`config.mk`:
```
export PLATFORM = asap7
export DESIGN_NAME = hazard_ctrl_flat
export DESIGN_NICKNAME = d
export VERILOG_FILES = /design/src/rtl/hazard_ctrl_if.sv /design/src/rtl/hazard_ctrl.sv /design/src/flat_wrapper.sv
export SDC_FILE = /design/constraint.sdc
export NUM_CORES = 1
export LEC_CHECK = 0
export ABC_AREA = 0
export BUFFER_PORTS_ARGS = -buffer_cell BUFx2_ASAP7_75t_R
export CAP_MARGIN = 20
export CORE_ASPECT_RATIO = 0.5
export CORE_MARGIN = 3
export CORE_UTILIZATION = 49
export CORNER = TC
export DETAILED_ROUTE_END_ITERATION = 8
export PLACE_DENSITY_LB_ADDON = 0.08
export SLEW_MARGIN = 20
export SYNTH_ARGS = -nofsm -noshare
export SYNTH_HDL_FRONTEND = slang
export SYNTH_SLANG_ARGS = --single-unit
export TNS_END_PERCENT = 1
```
`constraint.sdc`:
```
# times in ps, capacitances in fF
create_clock -name clk -period 400 [get_ports clk]
set_clock_uncertainty 5 [all_clocks]
set_input_delay 80 -clock clk [delete_from_list [all_inputs] [get_ports clk]]
set_output_delay 80 -clock clk [all_outputs]
set_load 1 [all_outputs]
```
`src/rtl/hazard_ctrl_if.sv`:
```
// Pipeline-side view of the hazard controller: per-stage register info in,
// stage enables/flushes, forwarding selects and status out.
interface hazard_ctrl_if #(
    parameter int unsigned CNT_W = 32
);
    logic [4:0]       id_rs1;
    logic [4:0]       id_rs2;
    logic             id_use_rs1;
    logic             id_use_rs2;
    logic [4:0]       ex_rs1;
    logic [4:0]       ex_rs2;
    logic [4:0]       ex_rd;
    logic             ex_is_load;
    logic             ex_br_taken;
    logic [4:0]       mem_rd;
    logic             mem_we;
    logic             mem_req;
    logic             mem_ready;
    logic [4:0]       wb_rd;
    logic             wb_we;
    logic             cnt_clr;
    logic             pc_en;
    logic             if_id_en;
    logic             if_id_flush;
    logic             id_ex_en;
    logic             id_ex_flush;
    logic             ex_mem_en;
    logic             ex_mem_flush;
    logic             mem_wb_flush;
    logic [1:0]       fwd_a;
    logic [1:0]       fwd_b;
    logic             mem_err;
    logic [CNT_W-1:0] stall_cnt;

    modport master (
        output id_rs1, id_rs2, id_use_rs1, id_use_rs2, ex_rs1, ex_rs2, ex_rd, ex_is_load,
               ex_br_taken, mem_rd, mem_we, mem_req, mem_ready, wb_rd, wb_we, cnt_clr,
        input  pc_en, if_id_en, if_id_flush, id_ex_en, id_ex_flush, ex_mem_en, ex_mem_flush,
               mem_wb_flush, fwd_a, fwd_b, mem_err, stall_cnt
    );

    modport slave (
        input  id_rs1, id_rs2, id_use_rs1, id_use_rs2, ex_rs1, ex_rs2, ex_rd, ex_is_load,
               ex_br_taken, mem_rd, mem_we, mem_req, mem_ready, wb_rd, wb_we, cnt_clr,
        output pc_en, if_id_en, if_id_flush, id_ex_en, id_ex_flush, ex_mem_en, ex_mem_flush,
               mem_wb_flush, fwd_a, fwd_b, mem_err, stall_cnt
    );
endinterface

```
`src/rtl/hazard_ctrl.sv`:
```
// Central hazard controller for the 5-stage core: stage enables/flushes, EX forwarding,
// data-memory wait with timeout abort, and a saturating stall-cycle counter.
module hazard_ctrl #(
    parameter int unsigned MEM_TIMEOUT = 16,
    parameter int unsigned CNT_W       = 32
) (
    input logic          clk,
    input logic          rst_n,
    hazard_ctrl_if.slave bus
);
    localparam int unsigned WaitW = $clog2(MEM_TIMEOUT + 1);

    typedef enum logic {StRun, StMemWait} state_e;

    state_e             state_q, state_d;
    logic [WaitW-1:0]   wait_cnt_q, wait_cnt_d;
    logic               mem_err_q, mem_err_d;
    logic [CNT_W-1:0]   stall_cnt_q, stall_cnt_d;

    logic freeze, abort, load_use;
    logic pc_en, if_id_en, if_id_flush, id_ex_en, id_ex_flush;
    logic ex_mem_en, ex_mem_flush, mem_wb_flush;
    logic [1:0] fwd_a, fwd_b;

    assign freeze = bus.mem_req && !bus.mem_ready;
    assign abort  = (state_q == StMemWait) && (wait_cnt_q == WaitW'(MEM_TIMEOUT)) && freeze;
    assign load_use = bus.ex_is_load && (bus.ex_rd != 5'd0) &&
                      ((bus.id_use_rs1 && (bus.id_rs1 == bus.ex_rd)) ||
                       (bus.id_use_rs2 && (bus.id_rs2 == bus.ex_rd)));

    always_comb begin
        pc_en        = 1'b0;
        if_id_en     = 1'b0;
        if_id_flush  = 1'b0;
        id_ex_en     = 1'b0;
        id_ex_flush  = 1'b0;
        ex_mem_en    = 1'b0;
        ex_mem_flush = 1'b0;
        mem_wb_flush = 1'b0;
        if (rst_n) begin
            if (abort) begin
                // Drop the stuck access and let the pipeline move on.
                pc_en        = 1'b1;
                if_id_en     = 1'b1;
                id_ex_en     = 1'b1;
                ex_mem_en    = 1'b1;
                ex_mem_flush = 1'b1;
                mem_wb_flush = 1'b1;
            end else if (freeze) begin
                mem_wb_flush = 1'b1;
            end else if (bus.ex_br_taken) begin
                pc_en       = 1'b1;
                if_id_en    = 1'b1;
                if_id_flush = 1'b1;
                id_ex_en    = 1'b1;
                id_ex_flush = 1'b1;
                ex_mem_en   = 1'b1;
            end else if (load_use) begin
                id_ex_en    = 1'b1;
                id_ex_flush = 1'b1;
                ex_mem_en   = 1'b1;
            end else begin
                pc_en     = 1'b1;
                if_id_en  = 1'b1;
                id_ex_en  = 1'b1;
                ex_mem_en = 1'b1;
            end
        end
    end

    // EX/MEM has the younger result, so it is checked first; x0 is never forwarded.
    always_comb begin
        fwd_a = 2'b00;
        fwd_b = 2'b00;
        if (rst_n) begin
            if (bus.mem_we && bus.mem_rd != 5'd0 && bus.mem_rd == bus.ex_rs1) fwd_a = 2'b01;
            else if (bus.wb_we && bus.wb_rd != 5'd0 && bus.wb_rd == bus.ex_rs1) fwd_a = 2'b10;
            if (bus.mem_we && bus.mem_rd != 5'd0 && bus.mem_rd == bus.ex_rs2) fwd_b = 2'b01;
            else if (bus.wb_we && bus.wb_rd != 5'd0 && bus.wb_rd == bus.ex_rs2) fwd_b = 2'b10;
        end
    end

    always_comb begin
        state_d    = state_q;
        wait_cnt_d = wait_cnt_q;
        mem_err_d  = mem_err_q | abort;
        case (state_q)
            StRun: begin
                if (freeze) begin
                    state_d    = StMemWait;
                    wait_cnt_d = WaitW'(1);
                end
            end
            StMemWait: begin
                if (abort || !freeze) begin
                    state_d    = StRun;
                    wait_cnt_d = '0;
                end else begin
                    wait_cnt_d = wait_cnt_q + WaitW'(1);
                end
            end
            default: begin
                state_d    = StRun;
                wait_cnt_d = '0;
            end
        endcase

        if (bus.cnt_clr) stall_cnt_d = '0;
        else if (!pc_en && stall_cnt_q != '1) stall_cnt_d = stall_cnt_q + CNT_W'(1);
        else stall_cnt_d = stall_cnt_q;
    end

    always_ff @(posedge clk or negedge rst_n) begin
        if (!rst_n) begin
            state_q     <= StRun;
            wait_cnt_q  <= '0;
            mem_err_q   <= 1'b0;
            stall_cnt_q <= '0;
        end else begin
            state_q     <= state_d;
            wait_cnt_q  <= wait_cnt_d;
            mem_err_q   <= mem_err_d;
            stall_cnt_q <= stall_cnt_d;
        end
    end

    assign bus.pc_en        = pc_en;
    assign bus.if_id_en     = if_id_en;
    assign bus.if_id_flush  = if_id_flush;
    assign bus.id_ex_en     = id_ex_en;
    assign bus.id_ex_flush  = id_ex_flush;
    assign bus.ex_mem_en    = ex_mem_en;
    assign bus.ex_mem_flush = ex_mem_flush;
    assign bus.mem_wb_flush = mem_wb_flush;
    assign bus.fwd_a        = fwd_a;
    assign bus.fwd_b        = fwd_b;
    assign bus.mem_err      = mem_err_q;
    assign bus.stall_cnt    = stall_cnt_q;
endmodule

```
`src/flat_wrapper.sv`:
```
// flat-port wrapper written by rule: the top's interface ports become plain ports
module hazard_ctrl_flat 
#(
    parameter int unsigned MEM_TIMEOUT = 16,
    parameter int unsigned CNT_W       = 32
)
  (clk, rst_n, bus_id_rs1, bus_id_rs2, bus_id_use_rs1, bus_id_use_rs2, bus_ex_rs1, bus_ex_rs2, bus_ex_rd, bus_ex_is_load, bus_ex_br_taken, bus_mem_rd, bus_mem_we, bus_mem_req, bus_mem_ready, bus_wb_rd, bus_wb_we, bus_cnt_clr, bus_pc_en, bus_if_id_en, bus_if_id_flush, bus_id_ex_en, bus_id_ex_flush, bus_ex_mem_en, bus_ex_mem_flush, bus_mem_wb_flush, bus_fwd_a, bus_fwd_b, bus_mem_err, bus_stall_cnt);
  hazard_ctrl_if #(.CNT_W(CNT_W)) bus_i ();
  input logic clk;
  input logic rst_n;
  input wire logic [$bits(bus_i.id_rs1)-1:0] bus_id_rs1;
  input wire logic [$bits(bus_i.id_rs2)-1:0] bus_id_rs2;
  input wire logic [$bits(bus_i.id_use_rs1)-1:0] bus_id_use_rs1;
  input wire logic [$bits(bus_i.id_use_rs2)-1:0] bus_id_use_rs2;
  input wire logic [$bits(bus_i.ex_rs1)-1:0] bus_ex_rs1;
  input wire logic [$bits(bus_i.ex_rs2)-1:0] bus_ex_rs2;
  input wire logic [$bits(bus_i.ex_rd)-1:0] bus_ex_rd;
  input wire logic [$bits(bus_i.ex_is_load)-1:0] bus_ex_is_load;
  input wire logic [$bits(bus_i.ex_br_taken)-1:0] bus_ex_br_taken;
  input wire logic [$bits(bus_i.mem_rd)-1:0] bus_mem_rd;
  input wire logic [$bits(bus_i.mem_we)-1:0] bus_mem_we;
  input wire logic [$bits(bus_i.mem_req)-1:0] bus_mem_req;
  input wire logic [$bits(bus_i.mem_ready)-1:0] bus_mem_ready;
  input wire logic [$bits(bus_i.wb_rd)-1:0] bus_wb_rd;
  input wire logic [$bits(bus_i.wb_we)-1:0] bus_wb_we;
  input wire logic [$bits(bus_i.cnt_clr)-1:0] bus_cnt_clr;
  output wire logic [$bits(bus_i.pc_en)-1:0] bus_pc_en;
  output wire logic [$bits(bus_i.if_id_en)-1:0] bus_if_id_en;
  output wire logic [$bits(bus_i.if_id_flush)-1:0] bus_if_id_flush;
  output wire logic [$bits(bus_i.id_ex_en)-1:0] bus_id_ex_en;
  output wire logic [$bits(bus_i.id_ex_flush)-1:0] bus_id_ex_flush;
  output wire logic [$bits(bus_i.ex_mem_en)-1:0] bus_ex_mem_en;
  output wire logic [$bits(bus_i.ex_mem_flush)-1:0] bus_ex_mem_flush;
  output wire logic [$bits(bus_i.mem_wb_flush)-1:0] bus_mem_wb_flush;
  output wire logic [$bits(bus_i.fwd_a)-1:0] bus_fwd_a;
  output wire logic [$bits(bus_i.fwd_b)-1:0] bus_fwd_b;
  output wire logic [$bits(bus_i.mem_err)-1:0] bus_mem_err;
  output wire logic [$bits(bus_i.stall_cnt)-1:0] bus_stall_cnt;
  assign bus_i.id_rs1 = bus_id_rs1;
  assign bus_i.id_rs2 = bus_id_rs2;
  assign bus_i.id_use_rs1 = bus_id_use_rs1;
  assign bus_i.id_use_rs2 = bus_id_use_rs2;
  assign bus_i.ex_rs1 = bus_ex_rs1;
  assign bus_i.ex_rs2 = bus_ex_rs2;
  assign bus_i.ex_rd = bus_ex_rd;
  assign bus_i.ex_is_load = bus_ex_is_load;
  assign bus_i.ex_br_taken = bus_ex_br_taken;
  assign bus_i.mem_rd = bus_mem_rd;
  assign bus_i.mem_we = bus_mem_we;
  assign bus_i.mem_req = bus_mem_req;
  assign bus_i.mem_ready = bus_mem_ready;
  assign bus_i.wb_rd = bus_wb_rd;
  assign bus_i.wb_we = bus_wb_we;
  assign bus_i.cnt_clr = bus_cnt_clr;
  assign bus_pc_en = bus_i.pc_en;
  assign bus_if_id_en = bus_i.if_id_en;
  assign bus_if_id_flush = bus_i.if_id_flush;
  assign bus_id_ex_en = bus_i.id_ex_en;
  assign bus_id_ex_flush = bus_i.id_ex_flush;
  assign bus_ex_mem_en = bus_i.ex_mem_en;
  assign bus_ex_mem_flush = bus_i.ex_mem_flush;
  assign bus_mem_wb_flush = bus_i.mem_wb_flush;
  assign bus_fwd_a = bus_i.fwd_a;
  assign bus_fwd_b = bus_i.fwd_b;
  assign bus_mem_err = bus_i.mem_err;
  assign bus_stall_cnt = bus_i.stall_cnt;
  hazard_ctrl #(.MEM_TIMEOUT(MEM_TIMEOUT), .CNT_W(CNT_W)) u_core (.clk(clk), .rst_n(rst_n), .bus(bus_i));
endmodule
```
==> flow_metrics.tcl, run 1 <==
set metrics [dict create \
    max_cap_viol_count 0 \
    postSynthCellCount 321 \
    cts-root-buf "BUFx4" \
    setup.worst_path.class "flop to output pin" \
    cellLeakagePower_uw 0.0410 \
    die_x_um 19.3 \
    end_kind "output pin" \
    synth.distinct_cells 35 \
    dr.pass1.iters 2 \
    min_period_ps 383 \
    slew_headroom 0.714 \
    final.setup.tns_ps 0 \
    htreeDepth 2 \
    synth_flop_cell "DFFASRHQNx1" \
    die-area_sq_um 245 \
    diodes 0 \
    synth_seq_cells 39 \
    rrSetupSlack_ps 28 \
    syn-mean-instance-area_sq_um 0.136 \
    critPathMaxFanout 5 \
    grt_use_total 0.0559 \
    startpoint_type "flop" \
    grt_pass1_vias 3295 \
    initial_core_util 0.528 \
    post-dp-hpwl_um 963 \
    wirelength_um 1180 \
    async_flop_share 1.00 \
    rsz0062_at_grt "no" \
    drt-initial-drc-count 58 \
    yosysWarnings 1 \
    required_ps 315 \
    cts_tree "done" \
    status "completed" \
    rows 23 \
    worst_ep_arrival_time_ps 298 \
    regToRegEndpoint "u_core.bus.stall_cnt[26]" \
    netlist_area_sq_um 43.6 \
    ctsHoldBuffers 0 \
    die_height_um 12.7 \
    p_per_area_nw_per_um2 4060 \
    area_growth_pct 24.1 \
    clock_path_buffers 2 \
    irDropWorstVdd_mv 2.25 \
    tightest_slew_ps 91.6 \
    nNetsFinal 500 \
    port-buffer-count 90 \
    layout-drive-gt1-share 0.409 \
    drv_slew 0 \
    via_per_inst 7.08 \
    clk_latency_ps 57 \
    post-cts-setup-buffers 0 \
    wire_per_inst_um 2.35 \
    hold_path_class "primary input to asynchronous set/reset pin" \
    ios 91 \
    max_freq_mhz 2610 \
    grt_overflow 0 \
    clock-sinks 39 \
    setup_viol 0 \
    placed_cell_area_sq_um 52.8 \
    final_area_sq_um 54.1 \
    clkTransAtPathRegs_ps 25 \
    period_share 0.959 \
    route.detailed.drc 0 \
    reg2reg_depth 6 \
    ant_nets 0 \
    cts_resized 0 \
    fp.coreArea_sq_um 82.5 \
    ys_seq_area_frac 0.339 \
    gp_congestion 0.580 \
    yosysTopAreaCell "DFFASRHQNx1" \
    synth.top_cell.area_share 0.339 \
    grt_max_degree 31 \
    cts-buffers-inserted 5 \
    yosys-top-cells-count "INVx1 (52), DFFASRHQNx1 (39), XNOR2x2 (31)" \
    grt_first_pass_wirelength_um 1780 \
    via_count 3547 \
    synth.most_common_cell "INVx1" \
    rr_startpoint "u_core.bus.stall_cnt[2]" \
    synth_top_cells_by_area "DFFASRHQNx1 (34%), XNOR2x2 (11%), AO31x2 (5.9%), INVx1 (5.2%), OR4x1 (4.7%)" \
    hold_viol_final 0 \
]
[cell usage in the layout, fill, tap and decap left out, types with 12 or more instances in the layout]
cell type	count
AND3x1	22
BUFx2	90
BUFx3	12
DFFASRHQNx1	39
INVx1	52
NOR2x1	14
OR3x1	22
OR4x1	20
TIEHIx1	39
XNOR2x2	31
[layout make-up]
| cell class | instances | area, sq um |
|---|---|---|
| timing repair buffer | 103 | 7.76 |
| tap | 46 | 1.34 |
| sequential | 39 | 14.8 |
| inverter | 53 | 2.33 |
| clock inverter | 1 | 0.0729 |
| clock buffer | 7 | 0.889 |
| tie | 39 | 1.71 |
| multi-input combinational | 213 | 25.2 |
| fill | 449 | 28.4 |
[worst max-delay path, cell delays in order, from the launching register on]
cell	delay, ps
DFFASRHQNx1	75
AND4x1	41
AND3x1	36
OAI21x1	16
AO21x1	29
INVx1	19
BUFx2	25
[through the flow]
stage                     instances  setup WS [ps]   util  power, uW  hold slack [ps]
after floorplan                 359           40.3      -        119             48.8
after global placement          490           35.5  0.641        138             50.8
after detailed placement        490           30.2  0.641        139             51.7
after CTS                       498           5.22  0.652        219             20.3
after global routing            501           3.52  0.655        228             20.4
final                           501           16.6  0.655        219             20.9
[per-layer routing]
metal	up-vias	track usage	share of wire	wire length, um
M6	0	0	0	0
M5	0	0.0101	0.025	29
M1	1354	-	-	-
M3	242	0.0992	0.43	509
M7	-	0	0	0
M2	1906	0.116	0.35	415
M4	45	0.0504	0.19	224
[cell families after synthesis]
kind of cell    synth area share
simple gates               0.282
buf+inv                   0.0817
compound gates             0.182
flops                      0.339
xor+xnor                   0.114
other cells              0.00100
[worst max-delay path by stage]
stage / from / to / slack, ps / depth (start not counted)
CTS: u_core.wait_cnt_q[2] / bus_pc_en / 5 / 6
floorplan: u_core.wait_cnt_q[0] / bus_pc_en / 40 / 9
global placement: u_core.bus.stall_cnt[2] / u_core.bus.stall_cnt[26] / 35 / 6
finish: u_core.wait_cnt_q[1] / bus_pc_en / 17 / 6
detailed placement: u_core.bus.stall_cnt[2] / u_core.bus.stall_cnt[26] / 30 / 6
global route: u_core.wait_cnt_q[1] / bus_pc_en / 4 / 6
[flip-flops by register name, indices dropped and copies added, names as in the netlist]
name                  flops
u_core.bus.stall_cnt     32
u_core.bus.mem_err        1
u_core.state_q            1
u_core.wait_cnt_q         5
[where the power goes]
part / switching (uW) / total (uW) / leakage, uW / internal (uW)
logic: 30.8 / 63.3 / 0.0342 / 32.4
registers: 3.72 / 74.2 / 0.00565 / 70.5
clock network: 39.4 / 81.8 / 0.00122 / 42.4
total: 74.0 / 219 / 0.0410 / 145
No activity file was read; power rests on OpenSTA's default activity.
==> run 2, diff against run 1 <==
RECOVER_POWER = 50   (was not set)
==> flow_metrics.tcl, run 2 (synthesis results as in run 1) <==
set metrics [dict create \
    total_power_uw 219 \
    route.detailed.drc 0 \
    drv_slew 0 \
    max_cap_viol_count 0 \
    cellLeakagePower_uw 0.0410 \
    final_cells 501 \
    dr.pass1.iters 2 \
    grt_max_degree 31 \
    die_x_um 19.3 \
    critPathMaxFanout 5 \
    grt_overflow 0 \
    period_share 0.958 \
    status "completed" \
    final_util 0.655 \
    area_growth_pct 24.0 \
    setup_viol 0 \
    cts-buffers-inserted 5 \
    crit_slowest_cell "DFFASRHQNx1" \
    grt_use_total 0.0559 \
    drt-initial-drc-count 58 \
    initial_core_util 0.528 \
    die_height_um 12.7 \
    ios 91 \
    tightest_slew_ps 133 \
    port-buffer-count 90 \
    path_cells "AND4x1 > AND3x1 > OAI21x1 > AO21x1 > INVx1 > BUFx2" \
    via_count 3546 \
    startpoint_type "flop" \
    rows 23 \
    clkTransAtPathRegs_ps 25 \
    final_cell_mix "BUFx2 (92), INVx1 (52), DFFASRHQNx1 (39), TIEHIx1 (39), XNOR2x2 (31)" \
    p_per_area_nw_per_um2 4060 \
    hold_viol_final 0 \
    min_period_ps 383 \
    clock-sinks 39 \
    diodes 0 \
    hold_path_class "primary input to asynchronous set/reset pin" \
    fillCellCount 448 \
    max_stage_delay_ps 75 \
    worst_ep_arrival_time_ps 298 \
    holdWs_ps 20.6 \
    irDropWorstVdd_mv 2.25 \
    htreeDepth 2 \
    grt_pass1_vias 3295 \
    clk_latency_ps 57 \
    final.setup.tns_ps 0 \
    dp.cells 490 \
    via_per_inst 7.08 \
    regArea_sq_um 14.8 \
    layout-drive-gt1-share 0.409 \
    end_kind "output pin" \
    nNetsFinal 500 \
    die-area_sq_um 245 \
    multi_input_area_sq_um 25.2 \
    max_freq_mhz 2610 \
    clock_path_buffers 2 \
    post-dp-hpwl_um 963 \
    wire_per_inst_um 2.35 \
    fp.coreArea_sq_um 82.5 \
    final_common_cell "BUFx2" \
    largest_reg_flops 32 \
    required_ps 315 \
    path_buf_inv 2 \
    wirelength_um 1180 \
    gp_congestion 0.580 \
    setup.worst_path.class "flop to output pin" \
    cp_top_family "simple AND/OR/NAND/NOR gates" \
    rsz0062_at_grt "no" \
    cts-root-buf "BUFx4" \
    cts_tree "done" \
    ant_nets 0 \
    slew_headroom 0.584 \
    grt_first_pass_wirelength_um 1780 \
    ctsHoldBuffers 0 \
]
==> run 2: final timing paths <==
path                                         start                        to  slack [ps]  cells after the start
setup / recovery              u_core.wait_cnt_q[1]                 bus_pc_en          17                      6
hold / removal                               rst_n  u_core.bus.stall_cnt[10]          21                      1
setup reg to reg           u_core.bus.stall_cnt[2]  u_core.bus.stall_cnt[26]          27                      6
hold reg to reg                 u_core.bus.mem_err        u_core.bus.mem_err          51                      1
max in group asynchronous                    rst_n  u_core.bus.stall_cnt[23]         254                      2
min in group clk                u_core.bus.mem_err        u_core.bus.mem_err          51                      1
==> run 2: stage by stage <==
| step | cell area [sq um] | setup slack [ps] |
|---|---|---|
| CTS | 53.8 | 5.22 |
| finish | 54.0 | 16.6 |
| global route | 54.0 | 3.53 |
| global placement | 52.8 | 35.5 |
| detailed placement | 52.8 | 30.2 |
| floorplan | 45.2 | 40.3 |
==> run 2: where the power goes <==
part / switching [uW] / internal (uW)
sequential: 3.70 / 70.5
combinational: 30.8 / 32.1
clock: 39.7 / 42.4
total: 74.2 / 145
==> run 2: cell type report <==
class | instances | area share
Clock buffer | 7 | 0.0165
Timing Repair Buffer | 103 | 0.143
Clock inverter | 1 | 0.00135
Inverter | 53 | 0.0432
Sequential cell | 39 | 0.274
Tie cell | 39 | 0.0316
Multi-Input combinational cell | 213 | 0.466
Tap cell | 46 | 0.0248
==> run 2: layer usage <==
layer  wire length, um  GRT usage  vias to the layer above
M2                 416      0.116                     1899
M5                  28     0.0101                        0
M6                   0          0                        0
M3                 508     0.0992                      252
M7                   0          0                        -
M1                   -          -                     1354
M4                 224     0.0504                       41
==> run 2: timing repair <==
item                                    in CTS  in global routing
setup buffers                                0                  3
endpoints found under the setup margin       0                  2
gates resized for setup                      0                  0
==> run 3, diff against run 2 <==
ABC_AREA = 1   (was 0)
CAP_MARGIN = not set   (was 20)
clock period = 420 ps   (was 400 ps; I/O delays follow)
==> flow_metrics.tcl, run 3 <==
set metrics [dict create \
    status "completed" \
    synth_top_cells_by_area "DFFASRHQNx1 (25%), NAND2x2 (16%), NOR2x1 (8.2%), NAND2x1 (7.4%), XOR2x2 (7.0%)" \
    cts_tree "done" \
    via_count 4060 \
    rows 28 \
    fp.coreArea_sq_um 118 \
    tightest_slew_ps 115 \
    initial_core_util 0.509 \
    wirelength_um 1310 \
    dpl_worst_slack_ps 63.3 \
    final_cells 646 \
    drt-initial-drc-count 53 \
    final_cell_mix "BUFx2 (94), NAND2x2 (64), INVx1 (61)" \
    slew_headroom 0.641 \
    final_area_sq_um 69.5 \
    min_path_cells 3 \
    rrSetupSlack_ps 52 \
    p_switching_uw 74.4 \
    max_cap_viol_count 0 \
    cts_resized 0 \
    regToRegEndpoint "u_core.bus.stall_cnt[28]" \
    p_comb_frac 0.315 \
    critPathMaxFanout 4 \
    clk_latency_ps 57 \
    cts-root-buf "BUFx4" \
    die-area_sq_um 299 \
    reg2reg_depth 11 \
    dr_wl_m3_um 551 \
    required_ps 331 \
    path_cells "NOR2x1 > AND3x1 > AND2x2 > OAI21x1 > AOI21x1 > BUFx2" \
    grt_use_total 0.0534 \
    hold_start "bus_mem_ready" \
    synth_seq_cells 39 \
    multi_input_area_sq_um 40.4 \
    synth.distinct_cells 31 \
    p_int_uw 128 \
    final_common_cell "BUFx2" \
    hold_path_end "u_core.bus.mem_err" \
    max_freq_mhz 2710 \
    rsz0062_at_grt "no" \
    grt_max_degree 25 \
    setup_viol 0 \
    placed_cell_area_sq_um 68.7 \
    largest_reg_flops 32 \
    fin_ws_ps 51.2 \
    hold_viol_final 0 \
    max_stage_delay_ps 75 \
    wl_m4_um 244 \
    pwr-share-seq 0.326 \
    post-cts-setup-buffers 0 \
    end_kind "output pin" \
    postSynthCellCount 460 \
    setup.worst_path.class "flop to output pin" \
    diodes 0 \
    clkTransAtPathRegs_ps 24 \
    netlist_area_sq_um 60.0 \
    synth_flop_cell "DFFASRHQNx1" \
    port-buffer-count 90 \
    via_per_inst 6.28 \
    fillCellCount 689 \
    grt_overflow 0 \
    wire_per_inst_um 2.03 \
    dp.cells 638 \
    clockPowerShare 0.359 \
    async_flop_share 1.00 \
    grt_pass1_vias 3873 \
    worst_ep_arrival_time_ps 280 \
    nNetsFinal 635 \
    drv_slew 0 \
    p_per_area_nw_per_um2 2910 \
    gp_congestion 0.551 \
    ys_seq_area_frac 0.246 \
    syn-mean-instance-area_sq_um 0.130 \
    grt_first_pass_wirelength_um 2040 \
    yosys-top-cells-count "NAND2x2 (64), INVx1 (56), NOR2x1 (56)" \
    hold_path_class "primary input to flop" \
    wl_m2_um 472 \
    clock-sinks 39 \
    regArea_sq_um 14.8 \
    route.detailed.drc 0 \
    cts-buffers-inserted 5 \
    ant_nets 0 \
    yosysTopAreaCell "DFFASRHQNx1" \
    yosysWarnings 1 \
    synth.most_common_cell "NAND2x2" \
    dr.pass1.iters 4 \
    rr_startpoint "u_core.bus.stall_cnt[0]" \
    clock_path_buffers 2 \
    post-dp-hpwl_um 1140 \
    top_layer_used "M5" \
    period_share 0.878 \
    ios 91 \
    min_period_ps 369 \
    final.setup.tns_ps 0 \
    cellLeakagePower_uw 0.0555 \
    ctsHoldBuffers 0 \
    total_power_uw 203 \
    layout-drive-gt1-share 0.417 \
    crit_slowest_cell "DFFASRHQNx1" \
    die_x_um 21.6 \
    die_height_um 13.8 \
    synth.top_cell.area_share 0.246 \
    htreeDepth 2 \
    startpoint_type "flop" \
    area_growth_pct 15.8 \
    irDropWorstVdd_mv 1.06 \
    critPathLaunch "u_core.wait_cnt_q[4]" \
    switching_share 0.368 \
]
## run 3: changes by cell type after synthesis, moves of 10 or more
| cell | before | now |
|---|---|---|
| AO31x2 | 11 | 0 |
| NAND2x1 | 3 | 51 |
| NAND2x2 | 0 | 64 |
| NAND3x1 | 0 | 11 |
| NOR2x1 | 14 | 56 |
| OR3x1 | 22 | 5 |
| OR4x1 | 20 | 6 |
| XNOR2x2 | 31 | 21 |
| XOR2x2 | 0 | 26 |
## run 3: metrics by stage
step           hold WS (ps)  utilization
3_3_place_gp           58.4        0.583
4_1_cts                54.8        0.590
5_1_grt                54.7        0.589
6_report               55.7        0.589
3_5_place_dp           57.8        0.583
2_1_floorplan          54.4            -
## run 3: worst max-delay path: cells and delay by family (launching register included)
kind | cells | cell delay (ps)
and+or+nand+nor | 3 | 73
DFF | 1 | 75
buffers and inverters | 1 | 28
AOI/OAI and AO/OA | 2 | 44
## run 3: power groups by stage
stage	registers (uW)	clock network (uW)	logic, uW
6_report	66.0	72.7	63.8
3_5_place_dp	68.1	0	64.7
5_1_grt	66.2	77.8	67.4
3_3_place_gp	68.1	0	64.4
4_1_cts	66.1	74.4	64.8
2_1_floorplan	67.8	0	48.3
## run 3: worst max-delay path by stage
stage                               endpoint  slack, ps  cells after the start
global route                    bus_if_id_en         37                      6
global placement    u_core.bus.stall_cnt[25]         70                     11
detailed placement  u_core.bus.stall_cnt[28]         63                     11
floorplan           u_core.bus.stall_cnt[10]         89                     12
finish                          bus_if_id_en         51                      6
CTS                             bus_if_id_en         46                      6
## run 3: cell families (layout without fill, tap and decap cells)
family | Yosys count | after routing | share of synthesized area
buf+inv | 77 | 169 | 0.0797
xor+xnor | 47 | 47 | 0.126
compound gates | 53 | 53 | 0.0999
other cells | 1 | 39 | 0.000729
flops | 39 | 39 | 0.246
simple gates | 243 | 243 | 0.448
## run 3: layout make-up
class,instances,share of cell area
Tap cell,56,0.0235
Inverter,64,0.0411
Clock buffer,8,0.0124
Timing Repair Buffer,97,0.104
Sequential cell,39,0.213
Tie cell,39,0.0245
Multi-Input combinational cell,343,0.581
## run 3: per-layer routing
metal,up-vias,GRT usage
M3,208,0.0945
M7,-,0
M5,0,0.0134
M6,0,0
M1,1653,-
M2,2156,0.106
M4,43,0.0499
